**src/rtl/sync_fifo_ctrl.sv**
```systemverilog
// sync_fifo_ctrl: pointer, occupancy and flag controller for a single-clock
// FIFO built around an external memory with a registered write port and a
// combinational read port. Optional almost-full/almost-empty watermark flags
// are compiled in when the macro SYNC_FIFO_WATERMARK_EN is defined.

`ifndef FIFO_DEPTH
`define FIFO_DEPTH 16
`endif

module sync_fifo_ctrl #(
    parameter int FIFO_DEPTH = `FIFO_DEPTH,
    parameter int ADDR_WIDTH = $clog2(FIFO_DEPTH)
`ifdef SYNC_FIFO_WATERMARK_EN
    ,
    parameter int AF_LEVEL   = FIFO_DEPTH - 2,
    parameter int AE_LEVEL   = 2
`endif
) (
    input  logic                  clk,
    input  logic                  reset,
    input  logic                  wr_req,
    input  logic                  rd_req,
    output logic                  mem_wr_en,
    output logic [ADDR_WIDTH-1:0] mem_wr_addr,
    output logic [ADDR_WIDTH-1:0] mem_rd_addr,
    output logic                  full,
    output logic                  empty,
    output logic [ADDR_WIDTH:0]   fifo_count,
    output logic                  overflow,
    output logic                  underflow
`ifdef SYNC_FIFO_WATERMARK_EN
    ,
    output logic                  almost_full,
    output logic                  almost_empty
`endif
);

    typedef enum logic [1:0] {
        ST_EMPTY   = 2'd0,
        ST_PARTIAL = 2'd1,
        ST_FULL    = 2'd2
    } state_t;

    localparam logic [ADDR_WIDTH:0] ONE      = (ADDR_WIDTH + 1)'(1);
    // With a power-of-two depth, FIFO_DEPTH is exactly the wrap bit of a pointer.
    localparam logic [ADDR_WIDTH:0] WRAP_BIT = (ADDR_WIDTH + 1)'(FIFO_DEPTH);

    state_t                state;
    state_t                state_next;
    logic [ADDR_WIDTH:0]   wr_ptr;
    logic [ADDR_WIDTH:0]   rd_ptr;
    logic [ADDR_WIDTH:0]   wr_ptr_inc;
    logic [ADDR_WIDTH:0]   rd_ptr_inc;
    logic [ADDR_WIDTH:0]   count_next;
    logic                  push_ok;
    logic                  pop_ok;

    assign full        = (state == ST_FULL);
    assign empty       = (state == ST_EMPTY);
    // The reset term keeps the memory from being written while reset is held.
    assign push_ok     = wr_req & ~full & ~reset;
    assign pop_ok      = rd_req & ~empty;
    assign mem_wr_en   = push_ok;
    assign mem_wr_addr = wr_ptr[ADDR_WIDTH-1:0];
    assign mem_rd_addr = rd_ptr[ADDR_WIDTH-1:0];
    assign wr_ptr_inc  = wr_ptr + ONE;
    assign rd_ptr_inc  = rd_ptr + ONE;

    // Next occupancy: +1 on push only, -1 on pop only, unchanged otherwise.
    always_comb begin
        // NOTE: default first, so every path assigns and no latch is inferred.
        count_next = fifo_count;
        case ({push_ok, pop_ok})
            2'b10:   count_next = fifo_count + ONE;
            2'b01:   count_next = fifo_count - ONE;
            default: count_next = fifo_count;
        endcase
    end

    // Next state: full when the advanced tail lands one lap ahead of the head,
    // empty when the advanced head catches up with the tail.
    always_comb begin
        state_next = state;
        case (state)
            ST_EMPTY: begin
                if (push_ok) state_next = ST_PARTIAL;
            end
            ST_PARTIAL: begin
                if (push_ok && !pop_ok && (wr_ptr_inc == (rd_ptr ^ WRAP_BIT)))
                    state_next = ST_FULL;
                else if (pop_ok && !push_ok && (rd_ptr_inc == wr_ptr))
                    state_next = ST_EMPTY;
            end
            ST_FULL: begin
                if (pop_ok) state_next = ST_PARTIAL;
            end
            default: state_next = ST_EMPTY;
        endcase
    end

    // State register, pointers, occupancy and sticky error flags.
    always_ff @(posedge clk or posedge reset) begin
        // NOTE: only control state is reset; the memory contents are left as-is.
        if (reset) begin
            state      <= ST_EMPTY;
            wr_ptr     <= '0;
            rd_ptr     <= '0;
            fifo_count <= '0;
            overflow   <= 1'b0;
            underflow  <= 1'b0;
        end else begin
            // NOTE: non-blocking so every register samples pre-edge values.
            state      <= state_next;
            fifo_count <= count_next;
            if (push_ok) wr_ptr <= wr_ptr_inc;
            if (pop_ok)  rd_ptr <= rd_ptr_inc;
            if (wr_req && full)  overflow  <= 1'b1;
            if (rd_req && empty) underflow <= 1'b1;
        end
    end

`ifdef SYNC_FIFO_WATERMARK_EN
    localparam logic [ADDR_WIDTH:0] AF_C = (ADDR_WIDTH + 1)'(AF_LEVEL);
    localparam logic [ADDR_WIDTH:0] AE_C = (ADDR_WIDTH + 1)'(AE_LEVEL);

    // Watermark flags registered from the next occupancy, in step with fifo_count.
    always_ff @(posedge clk or posedge reset) begin
        if (reset) begin
            almost_full  <= 1'b0;
            almost_empty <= 1'b1;
        end else begin
            almost_full  <= (count_next >= AF_C);
            almost_empty <= (count_next <= AE_C);
        end
    end
`endif

endmodule

```
**config.mk**
```make
export PLATFORM = asap7
export DESIGN_NAME = sync_fifo_ctrl
export DESIGN_NICKNAME = d
export VERILOG_FILES = /design/src/rtl/sync_fifo_ctrl.sv
export SDC_FILE = /design/constraint.sdc
export NUM_CORES = 1
export LEC_CHECK = 0
export BUFFER_PORTS_ARGS = -buffer_cell BUFx2_ASAP7_75t_R
export CORE_MARGIN = 1.2
export CORE_UTILIZATION = 40
export CORNER = TC
export DETAILED_ROUTE_END_ITERATION = 7
export PLACE_DENSITY = 0.7
export SLEW_MARGIN = 0
export SYNTH_ARGS = -nofsm -noshare
export SYNTH_HDL_FRONTEND = slang
export SYNTH_SLANG_ARGS = --single-unit
```
**constraint.sdc**
```tcl
# times in ps, capacitances in fF
create_clock -name clk -period 580 [get_ports clk]
set_clock_uncertainty 5 [all_clocks]
set_input_delay 58 -clock clk [delete_from_list [all_inputs] [get_ports clk]]
set_output_delay 58 -clock clk [all_outputs]
set_load 10 [all_outputs]
```
==> metrics, run 1 <==
M4 routed WL=18 um; drt initial violations=12; CTS Sinks=19; Leak=14.2 nW; TritonCTS clock tree=done; Synth async-reset ratio=1.00; unrepaired setup endpoints after global routing=no; adder-cell share of the synthesized area=0.0212; Seq/Total Area, Yosys=0.374; Final Core Density=0.477; synthesized area=19.3 um^2; share of the synthesized area in the top cell type=0.374; Reg area=7.20 um^2; post-DP HPWL=241 um; Fill cells=259; Inserted Diodes=0; final-report setup violation count=0; # IOs=22; Wirelength per Cell=1.39 um; Longest Clk Path Bufs=2; Num CTS Buffers=3; Die X-Extent=9.34 um; min cycle time layout=368 ps; Commonest cells post-synth=INVx1, DFFASRHQNx1, BUFx2, XNOR2x2, AO21x1; clock latency at the later pin of the worst-skew pair=46 ps; fin nets=170; CTS resizes=0; cell count after synthesis=133; Pre-antenna DRT Iters=3; Area Growth Syn to Fin=14.5%; endpoints failing hold=0; Synth Flop Type=DFFASRHQNx1; grt ovf=0; status=finished, final reports clean; initial core utilization=0.416; GPL Wtd Cong=0.481; M3 usage=0.0992; CP Capture Type=flop; share of cells above drive strength 1=0.429; post-synthesis xor/xnor area fraction=0.163; largest area contributor in the netlist=DFFASRHQNx1; simple-gate share of the synthesized area=0.174; vias=1137; Final TNS setup=0 ps; Worst-path clk slew=34 ps; most used routing layer=M3; Worst EP arrival=394 ps; Vias/cell=5.34; Port-buffer cells=21; drt drc=0; relative slew slack=0.760; dominant cell by count in the synthesized netlist=INVx1; Die Ht=9.34 um; remaining antenna violation count=0; Max H-tree Level=1; M2 WL=108 um; area of the multi-input gates=9.52 um^2; # rows=25; die area=87.3 um^2; Core ar.=46.3 um^2; Post-CTS Hold Fix Bufs=0; max-slew violations=0; largest net degree at the start of global routing=22; setup bufs post-CTS=0; clock root cell=BUFx2; Hold WC Path Type=primary input to asynchronous set/reset pin; CP Max Fanout=9; Synth cell types=36; synthesized area per cell=0.145 um^2; Worst EP required=606 ps; M3 routed WL=161 um; Power Dens Cells=14800 nW/um^2; drt total wl=297 um; compound-gate portion of the synthesized area=0.136; Setup CP Type=flop to flop; all-layer global routing usage=0.0442; first-pass GRT wire length=503 um; max cap viols=0; final period utilization=0.634; Max Clk Rate=2720 MHz; Startpoint Class=flop; main combinational cell family by area after synthesis=simple AND/OR/NAND/NOR gates; grt M2 use=0.0846; M4 Use GR=0.0163; flop and latch count out of synthesis=19; top post-synthesis cells by area=DFFASRHQNx1, XNOR2x2, XNOR2x1; vias in the first global route=1123; Ys Warns=1; Slew @ Worst Pin=76.8 ps; Max VDD drop=2.28 mV
## kinds of logic after synthesis
family,after synthesis
buffers and inverters,37
and+or+nand+nor,32
AOI/OAI and AO/OA,23
xor gates and xnor gates,19
DFF,19
adders and majority gates,2
other,1
## critical path, stage by stage (launching register included)
cell and delay (ps):
DFFASRHQNx1 78, AND2x4 30, OR2x2 38, NOR2x2 28
FAx1 33, INVx1 23, FAx1 32, INVx1 14
AND3x1 17, AO21x1 23, XNOR2x2 28
## layout make-up
cell class              instances  area share
clock buffers                   4      0.0192
flip-flops and latches         19       0.326
inverters                      24      0.0502
well taps                      50      0.0661
multi-input cells              76       0.431
tie cells                      19      0.0376
repair buffers                 21      0.0694
## path summary, 6_finish.rpt
path	startpoint	end	depth (start not counted)	slack (ps)
setup / recovery	state[1]$_DFFE_PP0P_	fifo_count[3]$_DFFE_PP0P_	10	212
hold / removal	reset	fifo_count[0]$_DFFE_PP0P_	2	12
setup reg to reg	state[1]$_DFFE_PP0P_	fifo_count[3]$_DFFE_PP0P_	10	212
hold reg to reg	fifo_count[4]$_DFFE_PP0P_	fifo_count[4]$_DFFE_PP0P_	1	52
max in group asynchronous	reset	state[0]$_DFFE_PP0P_	2	535
min in group clk	wr_req	overflow$_DFFE_PP0P_	2	25
## placed cells by master, fill, tap and decap left out, types with 2 or more instances in the layout
cell	n
BUFx2	24
INVx1	21
DFFASRHQNx1	19
TIEHIx1	19
XNOR2x2	8
AO21x1	7
AND2x2	6
OR2x2	6
XNOR2x1	6
OA21x2	6
XOR2x2	5
AND3x1	3
OAI21x1	3
NAND2x1	3
NOR2x1	2
INVx2	2
OR3x2	2
OR3x1	2
NAND3x1	2
AO211x2	2
FAx1	2
## layer usage
metal	part of all wire	up-vias
M1	-	435
M2	0.36	641
M3	0.54	47
M7	0	-
M5	0.027	0
M6	0	0
M4	0.061	14
## flip-flops by register name (all words and copies together), names as in the netlist
name / count
fifo_count: 5
overflow: 1
rd_ptr: 5
state: 2
underflow: 1
wr_ptr: 5
## power breakdown
group	leakage [nW]	switching (mW)	internal, mW
sequential	3.44	0.0241	0.0641
combinational	10.3	0.125	0.0898
clock	0.512	0.0123	0.0126
total	14.2	0.161	0.167
## per-stage QoR
| stage | cell area [um^2] | cells | hold slack (ps) | total power [mW] | worst slack, ps |
|---|---|---|---|---|---|
| after floorplan | 20.1 | 151 | 45.7 | 0.294 | 228 |
| after global placement | 21.7 | 209 | 53.8 | 0.303 | 198 |
| after detailed placement | 21.7 | 209 | 54.2 | 0.305 | 186 |
| after CTS | 22.1 | 213 | 12.2 | 0.330 | 212 |
| after global routing | 22.1 | 213 | 11.0 | 0.341 | 194 |
| final | 22.1 | 213 | 12.5 | 0.328 | 212 |
Power figures use the tool's default switching activity.
==> run 2, diff against run 1 <==
- ABC_AREA: unset -> 1
- PLACE_DENSITY: 0.7 -> 0.72
- clock period: 580 -> 330 ps (I/O delays scaled with it)
==> run 2 against run 1 <==
  * Combinational power increased by 71%
  * First-iteration DRC count increased by 92%
  * Synthesized area increased by 5.6%
  * Register-to-register slack got worse by 200 ps
  * Power increased by 66%
  * Sequential share of layout area decreased by 2.9 points
  * Critical path type unchanged
==> metrics, run 2 <==
max-slew violations=0 (unchanged); relative slew slack=0.749 (-0.0108); dominant cell by count in the synthesized netlist=INVx1; clock latency at the later pin of the worst-skew pair=47 ps (about the same); Fill cells=262 (+1.2%); Reg area=7.20 um^2 (unchanged); top post-synthesis cells by area=DFFASRHQNx1, XOR2x2, NOR2x1; Port-buffer cells=21 (unchanged); Die X-Extent=9.53 um (+2.1%); Longest Clk Path Bufs=2 (unchanged); Synth Flop Type=DFFASRHQNx1; share of cells above drive strength 1=0.360 (-0.0692); first-pass GRT wire length=554 um (+10%); max cap viols=0 (unchanged); clock root cell=BUFx2; Hold WC Path Type=primary input to asynchronous set/reset pin; r2r worst-path depth=10 (unchanged); grt ovf=0 (unchanged); min cycle time layout=314 ps (-53.2 ps); share of the synthesized area in the top cell type=0.354 (-0.0198); drt total wl=331 um (+11%); CP Cell Sequence=INVx4 -> NOR2x2 -> NOR2x2 -> NOR2x2 -> FAx1 -> INVx1 -> FAx1 -> NOR2x1 -> AO21x2 -> XOR2x1; Ys Warns=1 (unchanged); synthesized area=20.4 um^2 (+5.6%); biggest registers after layout=fifo_count (5), rd_ptr (5), wr_ptr (5); Slew @ Worst Pin=80.3 ps (+3.45 ps); Pre-antenna DRT Iters=2 (-1); CP Max Fanout=4 (-5); Commonest cells post-synth=INVx1, DFFASRHQNx1, NOR2x1; Worst-path clk slew=35 ps (about the same); Placement Setup Slack=13.2 ps (-173 ps); Die Ht=9.53 um (+2.1%); post-DP HPWL=264 um (+9.7%); Area Growth Syn to Fin=19.1%; GPL Wtd Cong=0.529 (+10%); Vias/cell=5.30 (-0.78%); CP Capture Type=flop; Worst EP arrival=339 ps (-54 ps); Num CTS Buffers=3 (unchanged); Reg-to-Reg End=fifo_count[3]$_DFFE_PP0P_; Max H-tree Level=1 (unchanged); worst path bufs/invs=2 (unchanged); synthesized area per cell=0.139 um^2 (-3.8%); Leak=15.5 nW (+8.9%); initial core utilization=0.426 (+0.00988); slowest library cell on the worst path=DFFASRHQNx1; all-layer global routing usage=0.0487 (+0.00445); Top cell by count, worst path=NOR2x2; Final Core Density=0.508 (+0.0309); status=finished, final reports clean; Startpoint Class=flop; # rows=25 (unchanged); Worst EP required=355 ps (-251 ps); area of the multi-input gates=11.1 um^2 (+16%); vias=1250 (+9.9%); Wirelength per Cell=1.40 um (+0.59%); largest area contributor in the netlist=DFFASRHQNx1; Synth async-reset ratio=1.00 (unchanged); Max Clk Rate=3180 MHz (+17%); drt initial violations=23 (+11); Max VDD drop=3.15 mV (+38%); final-report setup violation count=0 (unchanged); Final TNS setup=0 ps (unchanged); flop and latch count out of synthesis=19 (unchanged); FF-to-FF Start=state[0]$_DFFE_PP0P_; biggest cell delay along the critical path=86 ps (+8 ps); TritonCTS clock tree=done; commonest non-fill, non-tap cell in the layout=BUFx2; Setup CP Type=flop to flop; CP delay by family, top=flip-flops; endpoints failing hold=0 (unchanged); Core ar.=47.7 um^2 (+3.1%); unrepaired setup endpoints after global routing=no; CTS Sinks=19 (unchanged); fin nets=193 (+14%); post-route setup slack=15.5 ps (-197 ps); CTS resizes=0 (unchanged); Power Dens Cells=22500 nW/um^2 (+51%); # IOs=22 (unchanged); largest net degree at the start of global routing=20 (-9.1%); vias in the first global route=1257 (+12%); Synth cell types=28 (-22%); Tot Pwr=0.545 mW (+66%); final period utilization=0.953 (+0.319); die area=90.9 um^2 (+4.2%); register-to-register setup slack=16 ps (-197 ps); cell count after synthesis=146 (+9.8%); Inserted Diodes=0 (unchanged); drt drc=0 (unchanged); remaining antenna violation count=0 (unchanged); Seq/Total Area, Yosys=0.354 (-0.0198); most frequent cells in the layout=BUFx2, INVx1, NOR2x1, DFFASRHQNx1, TIEHIx1
[run 2: changes by cell type after synthesis, moves of 5 or more]
| cell | before | now |
|---|---|---|
| AO21x1 | 7 | 12 |
| NOR2x1 | 2 | 19 |
| OA21x2 | 6 | 0 |
| OR2x2 | 6 | 0 |
| XNOR2x1 | 6 | 0 |
| XNOR2x2 | 8 | 0 |
| XOR2x2 | 5 | 15 |
[run 2: per-stage QoR]
step	area, um^2	instances	hold WS, ps
floorplan	21.1	164	27.9
global placement	23.7	229	56.1
detailed placement	23.7	229	57.0
CTS	24.0	233	0.799
global route	24.2	236	7.65
finish	24.2	236	7.96
[run 2: final cells by class]
class	instances	share of cell area
well taps	50	0.0601
clock buffers	4	0.0120
tie cells	19	0.0343
multi-input cells	90	0.457
repair buffers	28	0.0872
flip-flops and latches	19	0.297
inverters	26	0.0523
[run 2: timing repair]
action,4_1_cts,5_1_grt
setup buffers,0,1
hold endpoints to repair,0,2
setup endpoints to repair,0,1
hold buffers,0,2
[run 2: worst max-delay path by stage]
stage | from | end | slack, ps | cells after the start
finish | state[0]$_DFFE_PP0P_ | fifo_count[3]$_DFFE_PP0P_ | 16 | 10
floorplan | state[0]$_DFFE_PP0P_ | fifo_count[3]$_DFFE_PP0P_ | -64 | 10
CTS | state[0]$_DFFE_PP0P_ | fifo_count[3]$_DFFE_PP0P_ | 12 | 10
detailed placement | state[0]$_DFFE_PP0P_ | fifo_count[3]$_DFFE_PP0P_ | 13 | 10
global placement | state[0]$_DFFE_PP0P_ | fifo_count[3]$_DFFE_PP0P_ | 19 | 10
global route | state[0]$_DFFE_PP0P_ | fifo_count[3]$_DFFE_PP0P_ | 1 | 10
[run 2: layer usage]
layer,vias to the layer above,global-route usage,wire length [um]
M3,58,0.0945,153
M6,0,0,0
M7,-,0,0
M2,690,0.102,130
M4,13,0.0196,33
M1,489,-,-
M5,0,0.0214,14
[run 2: worst reg2reg max path: stages (launching register included)]
cell and delay [ps]:
DFFASRHQNx1 86, INVx4 18, NOR2x2 16, NOR2x2 17
NOR2x2 15, FAx1 27, INVx1 22, FAx1 33
NOR2x1 17, AO21x2 29, XOR2x1 12
[run 2: power breakdown]
part           switching (mW)  internal [mW]
clock                  0.0217         0.0124
sequential             0.0407          0.103
combinational           0.221          0.147
[run 2: cells by family after synthesis]
family / share of synthesized area
XOR/XNOR: 0.144
adder cells (fa/ha/maj): 0.0201
buffers and inverters: 0.0996
flip-flops: 0.354
AO/OA/AOI/OAI: 0.120
other: 0.00215
AND/OR/NAND/NOR: 0.260
==> run 3, diff against run 2 <==
- ABC_AREA: 1 -> 0
- ABC_CLOCK_PERIOD_IN_PS: unset -> 330
- CORE_ASPECT_RATIO: unset -> 1.25
==> run 3 against run 2 <==
  * Hold slack worse by 2.3 ps
  * Die area down 3.8%
  * Register-to-register slack worse by 12 ps
  * Sequential share of layout area up 1.8 points
  * Setup slack worse by 12 ps
  * Largest cell class unchanged
  * First-iteration DRC count down 39%
==> metrics, run 3 (synthesized netlist as in run 1, its figures left out) <==
relative slew slack=0.757 (+0.00806); Max Clk Rate=3070 MHz (-3.6%); final-report setup violation count=0 (unchanged); Worst-path clk slew=33 ps (-2 ps); biggest registers after layout=fifo_count (5), rd_ptr (5), wr_ptr (5); clock latency at the later pin of the worst-skew pair=45 ps (-2 ps); GPL Wtd Cong=0.501 (-5.4%); max cap viols=0 (unchanged); # rows=28 (+12%); Num CTS Buffers=3 (unchanged); Setup CP Type=flop to flop; CP Capture Type=flop; Die Ht=10.2 um (+6.6%); Worst EP arrival=351 ps (+11 ps); max-slew violations=0 (unchanged); min cycle time layout=326 ps (+11.7 ps); Wirelength per Cell=1.33 um (-5.5%); post-DP HPWL=240 um (-9.1%); drt total wl=301 um (-9.1%); grt ovf=0 (unchanged); Pre-antenna DRT Iters=2 (unchanged); Die X-Extent=8.61 um (-9.7%); share of cells above drive strength 1=0.456 (+0.0959); drt drc=0 (unchanged); commonest non-fill, non-tap cell in the layout=BUFx2; Slew @ Worst Pin=77.7 ps (-2.58 ps); Hold WC Path Type=primary input to asynchronous set/reset pin; Top cell by count, worst path=INVx1; area of the multi-input gates=9.61 um^2 (-13%); largest net degree at the start of global routing=21 (+5.0%); final period utilization=0.988 (+0.0354); Startpoint Class=flop; Max VDD drop=3.30 mV (+5.0%); biggest cell delay along the critical path=75 ps (-11 ps); Inserted Diodes=0 (unchanged); initial core utilization=0.414 (-0.0121); Core ar.=46.5 um^2 (-2.5%); CP Max Fanout=3 (-1); clock root cell=BUFx2; DP Cell Count=218 (-4.8%); CTS Sinks=19 (unchanged); Tot Pwr=0.576 mW (+5.7%); Reg area=7.20 um^2 (unchanged); Fill cells=243 (-7.3%); Leak=15.0 nW (-3.5%); Post-Layout Cell Count=227 (-3.8%); Final Core Density=0.492 (-0.0162); slowest library cell on the worst path=DFFASRHQNx1; die area=87.5 um^2 (-3.8%); vias=1142 (-8.6%); # IOs=22 (unchanged); drt initial violations=14 (-39%); CP delay by family, top=flip-flops; Longest Clk Path Bufs=2 (unchanged); CP Cell Sequence=INVx1 -> OA211x2 -> NOR2x2 -> FAx1 -> INVx1 -> FAx1 -> INVx1 -> AND3x1 -> AO21x1 -> XNOR2x2; TritonCTS clock tree=done; unrepaired setup endpoints after global routing=yes; Port-buffer cells=21 (unchanged); first-pass GRT wire length=507 um (-8.5%); vias in the first global route=1137 (-9.5%); Max H-tree Level=1 (unchanged); endpoints failing hold=0 (unchanged); all-layer global routing usage=0.0449 (-0.00375); fin nets=178 (-7.8%); worst path bufs/invs=3 (+1); Power Dens Cells=25200 nW/um^2 (+12%); Vias/cell=5.03 (-5.0%); Area Growth Syn to Fin=18.7%; status=finished, final reports clean; remaining antenna violation count=0 (unchanged); most frequent cells in the layout=BUFx2, INVx1, DFFASRHQNx1, TIEHIx1, XNOR2x2; Worst EP required=355 ps (about the same)
[run 3: worst reg2reg max path: cells and delay by family, from the launching register on]
kind | cells | stage delay [ps]
adder cells (fa/ha/maj) | 2 | 58
XOR/XNOR | 1 | 28
buffers and inverters | 3 | 56
AO/OA/AOI/OAI | 2 | 57
AND/OR/NAND/NOR | 2 | 32
flip-flops | 1 | 75
[run 3: layout make-up]
class	instances	share of cell area
Tie cell	19	0.0363
Sequential cell	19	0.315
Timing Repair Buffer	29	0.0962
Clock buffer	4	0.0127
Multi-Input combinational cell	76	0.420
Tap cell	56	0.0714
Inverter	24	0.0484
[run 3: power breakdown]
part,switching (mW),leakage [nW],internal [mW],total [mW]
logic,0.222,11.2,0.166,0.388
clock network,0.0206,0.273,0.0124,0.0330
registers,0.0422,3.44,0.113,0.155
total,0.285,15.0,0.291,0.576
[run 3: timing repair]
item                                   4_1_cts  5_1_grt
pin swaps                                    4        4
setup endpoints to repair                    1        1
hold buffers                                 1        1
setup buffers                                1        2
endpoints found under the hold margin        1        1
resized for setup                            0        1
[run 3: final timing paths]
check                      cells past startpoint                         to                       from  slack (ps)
min in group clk                               3      underflow$_DFFE_PP0P_                     rd_req          19
max                                           10  fifo_count[3]$_DFFE_PP0P_       state[0]$_DFFE_PP0P_           4
min reg2reg                                    1  fifo_count[4]$_DFFE_PP0P_  fifo_count[4]$_DFFE_PP0P_          52
max in group asynchronous                      3  fifo_count[2]$_DFFE_PP0P_                      reset         293
max reg2reg                                   10  fifo_count[3]$_DFFE_PP0P_       state[0]$_DFFE_PP0P_           4
min                                            3       overflow$_DFFE_PP0P_                      reset           6
[run 3: stage by stage]
stage | worst slack [ps] | cell area [um^2] | hold WS (ps) | setup TNS [ps]
finish | 3.85 | 22.9 | 5.70 | 0
global route | -9.09 | 22.9 | 5.20 | -9.09
CTS | 3.18 | 22.5 | 0.757 | 0
detailed placement | 5.21 | 22.1 | 54.2 | 0
global placement | 14.8 | 22.1 | 53.7 | 0
floorplan | -22.4 | 20.1 | 20.7 | -30.2
[run 3: per-layer routing]
layer	wire length, um	GRT usage	vias up
M1	-	-	448
M2	113	0.0854	648
M3	165	0.103	34
M4	13	0.0106	12
M5	9	0.0180	0
M6	0	0	0
M7	0	0	-
